$ cat src/rtl/clk_ratio_meter_pkg.sv
// Shared types and constants for the clock ratio meter.
// Holds the FSM state encoding, synchroniser depth and lock counter width.
package clk_ratio_meter_pkg;

   typedef enum logic [1:0] {
      ST_IDLE,
      ST_SEEK,
      ST_MEAS
   } state_t;

   localparam int SYNC_STAGES = 2;
   localparam int LOCK_W      = 4;

endpackage

$ cat src/rtl/sync_edge_det.sv
// Multi-flop synchroniser with a registered rising-edge pulse.
// Outputs the synchronised level and a one-cycle pulse per rising edge.
module sync_edge_det
   import clk_ratio_meter_pkg::*;
#(
   parameter int STAGES = SYNC_STAGES
) (
   input  logic i_clk,
   input  logic i_rst,
   input  logic i_din,
   output logic o_level,
   output logic o_rise
);

   logic [STAGES-1:0] r_sync;
   logic              r_prev;
   logic              r_rise;

   // Shift the async input in, keep last level, register the edge pulse.
   always_ff @(posedge i_clk or posedge i_rst) begin
      if (i_rst) begin
         r_sync <= '0;
         r_prev <= 1'b0;
         r_rise <= 1'b0;
      end else begin
         r_sync <= {r_sync[STAGES-2:0], i_din};
         r_prev <= r_sync[STAGES-1];
         r_rise <= r_sync[STAGES-1] & ~r_prev;
      end
   end

   assign o_level = r_sync[STAGES-1];
   assign o_rise  = r_rise;

endmodule

$ cat src/rtl/clk_ratio_meter.sv
// Measures period ratio and high time of clk_in against clock, with lock and stall flags.
// Optional duty check output enabled by CLK_RATIO_METER_DUTY_CHECK_EN.
module clk_ratio_meter
   import clk_ratio_meter_pkg::*;
#(
   parameter int WIDTH    = 8,
   parameter int LOCK_CNT = 4
) (
   input  logic             clock,
   input  logic             reset,
   input  logic             enable,
   input  logic             clk_in,
   output logic [WIDTH-1:0] ratio,
   output logic [WIDTH-1:0] high_cnt,
   output logic             meas_valid,
   output logic             locked,
   output logic             stalled
`ifdef CLK_RATIO_METER_DUTY_CHECK_EN
   ,
   output logic             duty_err
`endif
);

   localparam logic [WIDTH-1:0]  MAX      = '1;
   localparam logic [WIDTH-1:0]  ONE      = 1;
   localparam logic [LOCK_W-1:0] LOCK_MAX = LOCK_W'(LOCK_CNT);
   localparam logic [LOCK_W-1:0] LOCK_ONE = 1;

   state_t            r_state;
   state_t            w_state_nxt;
   logic              w_level;
   logic              w_rise;
   logic              w_clr;
   logic              w_start;
   logic              w_meas;
   logic              w_stall;
   logic [WIDTH-1:0]  w_hi_tot;
   logic [WIDTH-1:0]  r_per;
   logic [WIDTH-1:0]  r_hi;
   logic [WIDTH-1:0]  r_ratio;
   logic [WIDTH-1:0]  r_high;
   logic [WIDTH-1:0]  r_prev_ratio;
   logic              r_prev_vld;
   logic              r_mv;
   logic              r_stall;
   logic [LOCK_W-1:0] r_match;

   sync_edge_det #(
      .STAGES (SYNC_STAGES)
   ) u_sync (
      .i_clk   (clock),
      .i_rst   (reset),
      .i_din   (clk_in),
      .o_level (w_level),
      .o_rise  (w_rise)
   );

   // The sample taken in the closing edge cycle belongs to the period.
   assign w_hi_tot = r_hi + {{(WIDTH-1){1'b0}}, w_level};

   // State register.
   always_ff @(posedge clock or posedge reset) begin
      if (reset) r_state <= ST_IDLE;
      else       r_state <= w_state_nxt;
   end

   // Next state and datapath strobes; a full counter is a stall, not a period.
   always_comb begin
      w_state_nxt = r_state;
      w_clr       = 1'b0;
      w_start     = 1'b0;
      w_meas      = 1'b0;
      w_stall     = 1'b0;
      if (!enable) begin
         w_state_nxt = ST_IDLE;
         w_clr       = 1'b1;
      end else begin
         case (r_state)
            ST_IDLE: w_state_nxt = ST_SEEK;
            ST_SEEK: begin
               if (w_rise) begin
                  w_start     = 1'b1;
                  w_state_nxt = ST_MEAS;
               end else if (r_per == MAX) begin
                  w_stall = 1'b1;
               end
            end
            ST_MEAS: begin
               if (r_per == MAX) begin
                  w_stall     = 1'b1;
                  w_state_nxt = ST_SEEK;
               end else if (w_rise) begin
                  w_meas = 1'b1;
               end
            end
            default: w_state_nxt = ST_IDLE;
         endcase
      end
   end

   // Period/high counters, result capture, stall flag and lock tracking.
   always_ff @(posedge clock or posedge reset) begin
      if (reset) begin
         r_per        <= '0;
         r_hi         <= '0;
         r_ratio      <= '0;
         r_high       <= '0;
         r_prev_ratio <= '0;
         r_prev_vld   <= 1'b0;
         r_mv         <= 1'b0;
         r_stall      <= 1'b0;
         r_match      <= '0;
      end else begin
         r_mv <= w_meas;
         if (w_clr) begin
            r_per      <= '0;
            r_hi       <= '0;
            r_prev_vld <= 1'b0;
            r_stall    <= 1'b0;
            r_match    <= '0;
         end else if (w_stall) begin
            r_per      <= '0;
            r_hi       <= '0;
            r_prev_vld <= 1'b0;
            r_stall    <= 1'b1;
            r_match    <= '0;
         end else if (w_start) begin
            r_per <= ONE;
            r_hi  <= '0;
         end else if (w_meas) begin
            r_ratio      <= r_per;
            r_high       <= w_hi_tot;
            r_stall      <= 1'b0;
            r_per        <= ONE;
            r_hi         <= '0;
            r_prev_ratio <= r_per;
            r_prev_vld   <= 1'b1;
            if (r_prev_vld && (r_per == r_prev_ratio)) begin
               if (r_match != LOCK_MAX) r_match <= r_match + LOCK_ONE;
            end else begin
               r_match <= '0;
            end
         end else if (r_state != ST_IDLE) begin
            r_per <= r_per + ONE;
            if ((r_state == ST_MEAS) && w_level) r_hi <= r_hi + ONE;
         end
      end
   end

   assign ratio      = r_ratio;
   assign high_cnt   = r_high;
   assign meas_valid = r_mv;
   assign locked     = (r_match == LOCK_MAX);
   assign stalled    = r_stall;

`ifdef CLK_RATIO_METER_DUTY_CHECK_EN
   localparam logic [WIDTH:0] ONE_X = 1;

   logic [WIDTH:0] w_half_lo;
   logic [WIDTH:0] w_half_hi;
   logic           w_duty_bad;
   logic           r_duty;

   assign w_half_lo  = {1'b0, r_per} >> 1;
   assign w_half_hi  = ({1'b0, r_per} + ONE_X) >> 1;
   assign w_duty_bad = ({1'b0, w_hi_tot} != w_half_lo) &&
                       ({1'b0, w_hi_tot} != w_half_hi);

   // Duty verdict follows each measurement; leaving MEAS clears it.
   always_ff @(posedge clock or posedge reset) begin
      if (reset)                 r_duty <= 1'b0;
      else if (w_clr || w_stall) r_duty <= 1'b0;
      else if (w_meas)           r_duty <= w_duty_bad;
   end

   assign duty_err = r_duty;
`endif

endmodule

$ cat config.mk
export PLATFORM = asap7
export DESIGN_NAME = clk_ratio_meter
export DESIGN_NICKNAME = d
export VERILOG_FILES = /design/src/rtl/clk_ratio_meter_pkg.sv /design/src/rtl/sync_edge_det.sv /design/src/rtl/clk_ratio_meter.sv
export SDC_FILE = /design/constraint.sdc
export NUM_CORES = 1
export LEC_CHECK = 0
export BUFFER_PORTS_ARGS = -buffer_cell BUFx2_ASAP7_75t_R
export CAP_MARGIN = 40
export CELL_PAD_IN_SITES_DETAIL_PLACEMENT = 1
export CELL_PAD_IN_SITES_GLOBAL_PLACEMENT = 1
export CORE_UTILIZATION = 35
export CORNER = BC
export DETAILED_ROUTE_END_ITERATION = 12
export HOLD_SLACK_MARGIN = 6.0
export PLACE_DENSITY = 0.7
export SYNTH_ARGS = -nofsm -noshare
export SYNTH_HDL_FRONTEND = slang
export SYNTH_SLANG_ARGS = --single-unit
export TNS_END_PERCENT = 10
$ cat constraint.sdc
# times in ps, capacitances in fF
create_clock -name clock -period 240 [get_ports clock]
set_input_delay 12 -clock clock [delete_from_list [all_inputs] [get_ports clock]]
set_output_delay 12 -clock clock [all_outputs]
set_load 1 [all_outputs]
==> metrics, run 1 <==
cells after synthesis=239; Die Height=12.0 µm; CTS Hold Bufs=7; RSZ-0062 raised after global routing=false; total power draw=0.429 mW; vias in the first global route=2,227; IO Pins=23; IO Port Bufs=22; post-synthesis compound-gate area fraction=13.1%; Max IR drop VDD=2070 µV; clock latency on the worst-skew pair=40 ps; most common cell in the synthesized netlist=DFFASRHQNx1; Iter 0 DRT Violations=50; critical path class=reg -> reg; largest net degree at the start of global routing=46; status=finished, final reports clean; M2 WL=between 200 and 300 µm; simple-gate share of the synthesized area=24.6%; cts repair resizes=0; antenna-violating nets left=0; final core utilization=43.2%; CP Cell Sequence=OR4x2, OA21x2, NAND2x2, INVx2, BUFx3, NAND2x1, OA21x2; slowest stage delay, CP=47 ps; Yosys top cell area share=around 49%; Yosys reg bits=45; fin. max-slew vios=0; Crit. End Element=flip-flop; die span in x=12.0 µm; CP bufs+invs=2; CTS tree=done; Setup Buffers After CTS=0; reg2reg start=r_per[2]; Crit-path slowest cell=DFFASRHQNx1; crit path DAT=~240 ps; largest cells by area after synthesis=DFFASRHQNx1 (49%), NAND2x1 (5.8%), AND3x1 (5.3%), OA21x2 (4.4%), INVx1 (4.3%); r2r endpoint=high_cnt[0]; worst r2r path cells=7; share of cells above drive strength 1=34.2%; number of remaining DRC errors=0; largest family of logic cells by synthesized area=simple AND/OR/NAND/NOR gates; # fillers=618; fin crit share=88.5%; Std-Cell Rows=36; fraction of the mapped netlist area in adder cells=0%; Largest delay share family, worst path=simple AND/OR/NAND/NOR gates; CP most frequent cell=OA21x2; Worst Hold Launch=enable; GRT Overall Usage=under 10%; Syn Area/Cell=approximately 0.15 µm²; Post-synth ARST share=100%; critical path startpoint category=flip-flop; sequential share of the synthesized area=between 40% and 50%; die area=143 µm²; Longest Clk Path Bufs=2; Mapped Area=34.8 µm²; M4 wirelength from detailed routing=28 µm; hold crit path type=in -> reg; Area Overhead vs Synth=19.6%; GRT overflow=0; Final Non-Filler Cells=397; max layer used=M5; Worst slew margin=approximately two thirds; final net count=328; CP Max Fanout=13; PD cells=10,300 mW/mm²; setup ws final=27.6 ps; YS warnings=1; drt wl/cell=1.55 µm; Reg2Reg Setup Slack=28 ps; most frequent cells after synthesis=DFFASRHQNx1 (45), INVx1 (34), NAND2x1 (23); CORE AREA=slightly below 100 µm²; Final Setup Violations=0; Worst Hold Endpoint=r_match[3]; fmax=approximately 4700 MHz; final wirelength=617 µm; Setup WS pre-CTS=31.5 ps; count of cell types in the netlist=32; post-route minimum period=212 ps; Setup TNS Final=0 ps; M3 Wirelength=~290 µm; worst slew pin tran=103 ps; post-placement cell count=between 300 and 400; Hold Path Stages=4; # clock sinks=between 40 and 50; ys flop type=DFFASRHQNx1; P_leak=21.1 nW; xor and xnor area share after synthesis=~4.6%; Reg clk slew, reported paths=29 ps; via count=2,289; # diodes=0; CTS H-tree depth=2; gpl congestion=0.509; dpl hpwl=~460 µm; Fin. Hold Viols=0; CP required=267 ps; drt pass-1 iters=2; Worst Skew=4.11 ps; vias per cell=5.77; largest area contributor in the netlist=DFFASRHQNx1; # Max-Cap Violations=0; TritonCTS buffer count=5; clk root buf=BUFx2; first-pass GRT wire length=about 1100 µm; Initial Utilization=36.1%
registers in the layout, indices dropped and copies added, names as in the netlist:
name           cells
stalled            1
high_cnt           8
r_prev_vld         1
r_match            4
meas_valid         1
u_sync.o_rise      1
r_prev_ratio       8
u_sync.r_prev      1
r_state            2
r_hi               8
u_sync.r_sync      2
r_per              8
cell families after synthesis:
family | Yosys count
AND/OR/NAND/NOR | 94
buffers and inverters | 47
flip-flops | 45
AO/OA/AOI/OAI | 42
XOR/XNOR | 10
other | 1
worst max-delay path by stage:
stage	startpoint	to	slack, ps	depth (start not counted)
6_report	r_per[2]	high_cnt[0]	28	7
5_1_grt	r_per[3]	high_cnt[0]	20	7
2_1_floorplan	u_sync.r_sync[1]	r_hi[7]	23	6
3_3_place_gp	r_per[3]	high_cnt[0]	34	7
4_1_cts	r_per[2]	high_cnt[0]	26	7
3_5_place_dp	r_per[2]	high_cnt[0]	31	7
through the flow:
stage,area [µm²],hold slack (ps)
2_1_floorplan,36.8,2.03
3_3_place_gp,40.6,13.1
3_5_place_dp,40.6,13.2
4_1_cts,41.7,8.39
5_1_grt,41.7,8.12
6_report,41.7,10.3
metal layers:
| layer | global-route usage, % | vias to the layer above |
|---|---|---|
| M1 | - | 909 |
| M2 | 13.2 | 1300 |
| M3 | 10.6 | 61 |
| M4 | 1.36 | 19 |
| M5 | 1.60 | 0 |
| M6 | 0 | 0 |
| M7 | 0 | - |
cell usage in the layout (no fill, tap or decap), types with 2 or more instances in the layout:
| cell type | count |
|---|---|
| XNOR2x2 | 6 |
| OA222x2 | 2 |
| OR3x1 | 9 |
| BUFx3 | 16 |
| DFFASRHQNx1 | 45 |
| OA21x2 | 15 |
| BUFx2 | 37 |
| NAND2x1 | 23 |
| XOR2x2 | 4 |
| AND4x1 | 3 |
| INVx1 | 34 |
| TIEHIx1 | 45 |
| OAI21x1 | 6 |
| AND5x1 | 2 |
| OA211x2 | 5 |
| AO21x1 | 10 |
| AND2x2 | 15 |
| OR4x1 | 5 |
| AND3x1 | 21 |
| NOR2x1 | 6 |
| OR2x2 | 5 |
power breakdown:
part           switching (mW)  internal [mW]  total [mW]
clock                  0.0860         0.0442       0.130
combinational          0.0511         0.0479      0.0989
sequential            0.00884          0.191       0.200
total                   0.146          0.283       0.429
area by class of cell:
type	count	area, µm²	share of cell area, %
tap	72	2.10	5.04
timing repair buffer	46	3.66	8.78
clock buffer	8	0.583	1.40
tie	45	1.97	4.72
inverter	35	1.55	3.71
sequential	45	17.1	40.9
multi-input combinational	146	14.8	35.4
worst reg2reg max path, stage delays in order (launching register included):
cell         delay (ps)
DFFASRHQNx1          47
OR4x2                41
OA21x2               26
NAND2x2              13
INVx2                18
BUFx3                27
NAND2x1              12
OA21x2               16
(Power assumes the default switching activity.)
==> run 2, diff against run 1 <==
Settings changed: CELL_PAD_IN_SITES_DETAIL_PLACEMENT 1 to 2, CELL_PAD_IN_SITES_GLOBAL_PLACEMENT 1 to 2, PLACE_DENSITY 0.7 to 0.79, TNS_END_PERCENT 10 to 30.
==> run 2 against run 1 <==
Effect of this change: count of clock-buffer cells in the layout decreased by 1; wire length increased by 7.6%; combinational power about the same; register-to-register slack got worse by 6 ps; critical endpoint is now r_prev_ratio[4]; power increased by 4.2%; non-clock buffer count decreased by 2; sequential share of layout area increased by 0.13 points; hold slack got worse by 5.7 ps; largest power group unchanged.
==> metrics, run 2 (synthesized netlist as in run 1, its figures left out) <==
crit path launch=r_per[5]; Crit. End Element=flip-flop; Iter 0 DRT Violations=57; Worst Skew=slightly below 4 ps; fmax=4590 MHz; setup ws final=roughly 22 ps; largest net degree at the start of global routing=46; antenna-violating nets left=0; clk root buf=BUFx2; Worst slew margin=between 60 and 70%; CTS Hold Bufs=7; Setup TNS Final=0 ps; fin. max-slew vios=0; Final Non-Filler Cells=395; vias per cell=5.96; dpl hpwl=477 µm; GRT overflow=0; final wirelength=664 µm; hold crit path type=in -> async; Std-Cell Rows=36; Final Setup Violations=0; Setup Buffers After CTS=0; vias in the first global route=2,335; Crit-path slowest cell=DFFASRHQNx1; CTS tree=done; CP Max Fanout=19; CP most frequent cell=OA21x2; die area=143 µm²; CP Cell Sequence=OR4x1, OA21x2, NAND2x2, INVx2, BUFx3, NAND2x1, OA21x2; Reg clk slew, reported paths=between 20 and 30 ps; drt wl/cell=between 1.5 and 2 µm; final net count=roughly 330; Setup WS pre-CTS=roughly 30 ps; clock latency on the worst-skew pair=41 ps; share of cells above drive strength 1=33.7%; RSZ-0062 raised after global routing=false; Fin. Hold Viols=0; Area after DPL=40.4 µm²; post-route minimum period=around 220 ps; most frequent cells in the layout=DFFASRHQNx1 (45), TIEHIx1 (45), BUFx2 (35); fin crit share=90.9%; register area=17.1 µm²; Fin Hold WS=4.66 ps; gpl congestion=0.510; Area Overhead vs Synth=19.2%; PD cells=10,800 mW/mm²; Longest Clk Path Bufs=2; # fillers=626; Finished Cell Area=41.6 µm²; # Max-Cap Violations=0; critical path class=reg -> reg; cts repair resizes=0; first-pass GRT wire length=1130 µm; IO Pins=23; status=finished, final reports clean; TritonCTS buffer count=5; Initial Utilization=36.1%; crit path DAT=247 ps; CTS H-tree depth=2; die span in x=12.0 µm; GRT Overall Usage=5.95%; critical path startpoint category=flip-flop; Max IR drop VDD=between 2000 and 3000 µV; number of remaining DRC errors=0; multi-input logic area=14.8 µm²; CORE AREA=between 90 and 100 µm²; final core utilization=43.0%; post-placement cell count=380; via count=2,353; # diodes=0; reg2reg start=r_per[5]; P_leak=20.8 nW; total power draw=0.447 mW; slowest stage delay, CP=62 ps; Die Height=12.0 µm; IO Port Bufs=22; # clock sinks=45; drt pass-1 iters=3; CP required=269 ps; worst slew pin tran=120 ps
==> run 2: cell types whose count changed in the layout (fill, tap and decap cells not counted), sizes merged <==
cell	change
INV	+1
BUF	-3
==> run 2: routing by layer <==
| metal | wire (µm) | share of wire, % | GRT usage, % |
|---|---|---|---|
| M7 | 0 | 0 | 0 |
| M6 | 0 | 0 | 0 |
| M5 | 16 | 2.4 | 1.68 |
| M4 | 32 | 4.8 | 1.63 |
| M3 | 329 | 50 | 11.8 |
| M2 | 284 | 43 | 14.0 |
==> run 2: cell type report <==
type                            instances  area share, %
Tap cell                               72           5.05
Inverter                               35           3.72
Clock buffer                            7           1.47
Multi-Input combinational cell        146           35.5
Timing Repair Buffer                   44           8.25
Clock inverter                          1          0.175
Sequential cell                        45           41.1
Tie cell                               45           4.74
==> run 2: report_power, final <==
group          leakage, nW  internal [mW]  switching [mW]  total (mW)
sequential            4.65          0.191         0.00927       0.200
combinational         15.7         0.0478          0.0507      0.0986
clock                0.462         0.0548          0.0934       0.148
total                 20.8          0.294           0.153       0.447
==> run 2: critical path: cells and delay by family (launching register included) <==
family          cells  cell delay, ps
compound gates      2              43
simple gates        3              64
buf+inv             2              29
flops               1              62
==> run 2: final timing paths <==
kind,end,slack [ps],depth (start not counted)
worst max-delay path,r_prev_ratio[4],22,7
max in group asynchronous,r_per[4],197,4
worst min-delay path,high_cnt[0],5,4
worst max register to register,r_prev_ratio[4],22,7
min in group clock,r_match[3],9,4
worst min register to register,u_sync.r_sync[1],32,1
==> run 3, diff against run 2 <==
Settings changed: GPL_ROUTABILITY_DRIVEN from default to 0, PLACE_DENSITY 0.79 to 0.69.
==> run 3 against run 2 <==
Effect of this change: count of clock-buffer cells in the layout is the same; clock skew grew 0.86 ps; sequential share of layout area down 0.30 points; worst setup slack improved by 3.1 ps; maximum frequency up 1.4%; design area increased by 0.74%; sequential power hardly changed; clock power about the same; critical endpoint is now high_cnt[0]; critical path type unchanged; critical path depth is the same; combinational power rose by 1%; die area is the same.
==> metrics, run 3 (synthesized netlist as in run 1, its figures left out) <==
Fin. Hold Viols=0; # fillers=627; Crit. End Element=flip-flop; dpl hpwl=505 µm; Logic pwr share=22.3%; Worst Skew=4.72 ps; drt pass-1 iters=3; CTS tree=done; TritonCTS buffer count=5; # Max-Cap Violations=0; fin crit share=89.6%; Die Height=around 12 µm; drt wl/cell=1.69 µm; Initial Utilization=36.1%; antenna-violating nets left=0; worst slew pin tran=122 ps; Setup Buffers After CTS=0; CP required=around 270 ps; Setup TNS Final=0 ps; RSZ-0062 raised after global routing=false; critical path startpoint category=flip-flop; share of cells above drive strength 1=around a third; final wirelength=674 µm; most frequent cells in the layout=DFFASRHQNx1 (45), TIEHIx1 (45), BUFx2 (36); crit path DAT=244 ps; M3 usage=11.2%; fin. max-slew vios=0; Final Setup Violations=0; P_int=0.294 mW; post-route minimum period=215 ps; GRT Overall Usage=between 5 and 6%; CTS H-tree depth=2; Max IR drop VDD=3230 µV; CORE AREA=96.6 µm²; status=finished, final reports clean; GRT overflow=0; setup ws final=25.0 ps; Sw Share=34.3%; Iter 0 DRT Violations=121; Area after DPL=between 40 and 50 µm²; Clock power frac=33.0%; critical path class=reg -> reg; CTS Hold Bufs=7; fmax=4650 MHz; die span in x=12.0 µm; via count=2,296; number of remaining DRC errors=0; CP Max Fanout=14; GRT busiest layer=M2; # clock sinks=45; IO Port Bufs=22; Finished Cell Area=around 42 µm²; clock latency on the worst-skew pair=roughly 42 ps; Area Overhead vs Synth=20.1%; hold crit path type=in -> reg; M2 usage in global routing=approximately 15%; M4 Use GR=1.19%; Switching Power=0.154 mW; Longest Clk Path Bufs=2; PD cells=10,700 mW/mm²; Worst slew margin=61.9%; Std-Cell Rows=36; IO Pins=23; largest net degree at the start of global routing=46; Setup WS pre-CTS=28.4 ps; P_leak=21.3 nW; # diodes=0; Sequential Power Share=44.7%; vias per cell=5.77; final net count=about 330; clk root buf=BUFx2; cts repair resizes=0; Reg clk slew, reported paths=32 ps; vias in the first global route=2,254; die area=about 140 µm²; first-pass GRT wire length=1140 µm
-- run 3: layer usage --
metal | vias up | routed length (µm)
M1 | 911 | -
M2 | 1299 | 306
M3 | 69 | 317
M4 | 17 | 35
M5 | 0 | 14
M6 | 0 | 0
M7 | - | 0
-- run 3: worst paths after layout --
path / startpoint / to / slack [ps] / depth (start not counted)
hold reg to reg: u_sync.r_sync[0] / u_sync.r_sync[1] / 32 / 1
max in group asynchronous: reset / r_per[0] / 182 / 5
hold / removal: enable / r_match[3] / 7 / 4
min in group asynchronous: reset / u_sync.r_prev / 16 / 5
setup / recovery: r_per[3] / high_cnt[0] / 25 / 7
setup reg to reg: r_per[3] / high_cnt[0] / 25 / 7
-- run 3: power groups by stage --
stage                     Combinational (mW)  Clock [mW]  Sequential, mW
after CTS                              0.100       0.151           0.200
after detailed placement              0.0977           0           0.206
after floorplan                       0.0771           0           0.205
final                                 0.0999       0.148           0.200
after global routing                   0.106       0.159           0.201
after global placement                0.0971           0           0.206
-- run 3: area by class of cell --
class	instances	area, µm²	share of cell area, %
clock inverters	1	0.0729	0.174
repair buffers	47	3.73	8.92
tie cells	45	1.97	4.70
flip-flops and latches	45	17.1	40.8
inverters	35	1.55	3.69
multi-input cells	146	14.8	35.3
well taps	72	2.10	5.02
clock buffers	7	0.612	1.46
-- run 3: through the flow --
step | power (mW) | instances | hold slack, ps | utilization, %
6_report | 0.448 | 398 | 6.93 | 43.3
5_1_grt | 0.467 | 398 | 6.38 | 43.3
4_1_cts | 0.452 | 397 | 7.10 | 43.3
3_5_place_dp | 0.304 | 382 | 13.2 | 42.0
3_3_place_gp | 0.303 | 382 | 13.1 | 42.0
2_1_floorplan | 0.282 | 283 | 2.03 | -
-- run 3: critical path, cell delays in order, from the launching register on --
cell         delay [ps]
DFFASRHQNx1          47
OR4x2                41
OA21x2               26
NAND2x2              13
INVx2                19
BUFx3                26
NAND2x1              11
OA21x2               16
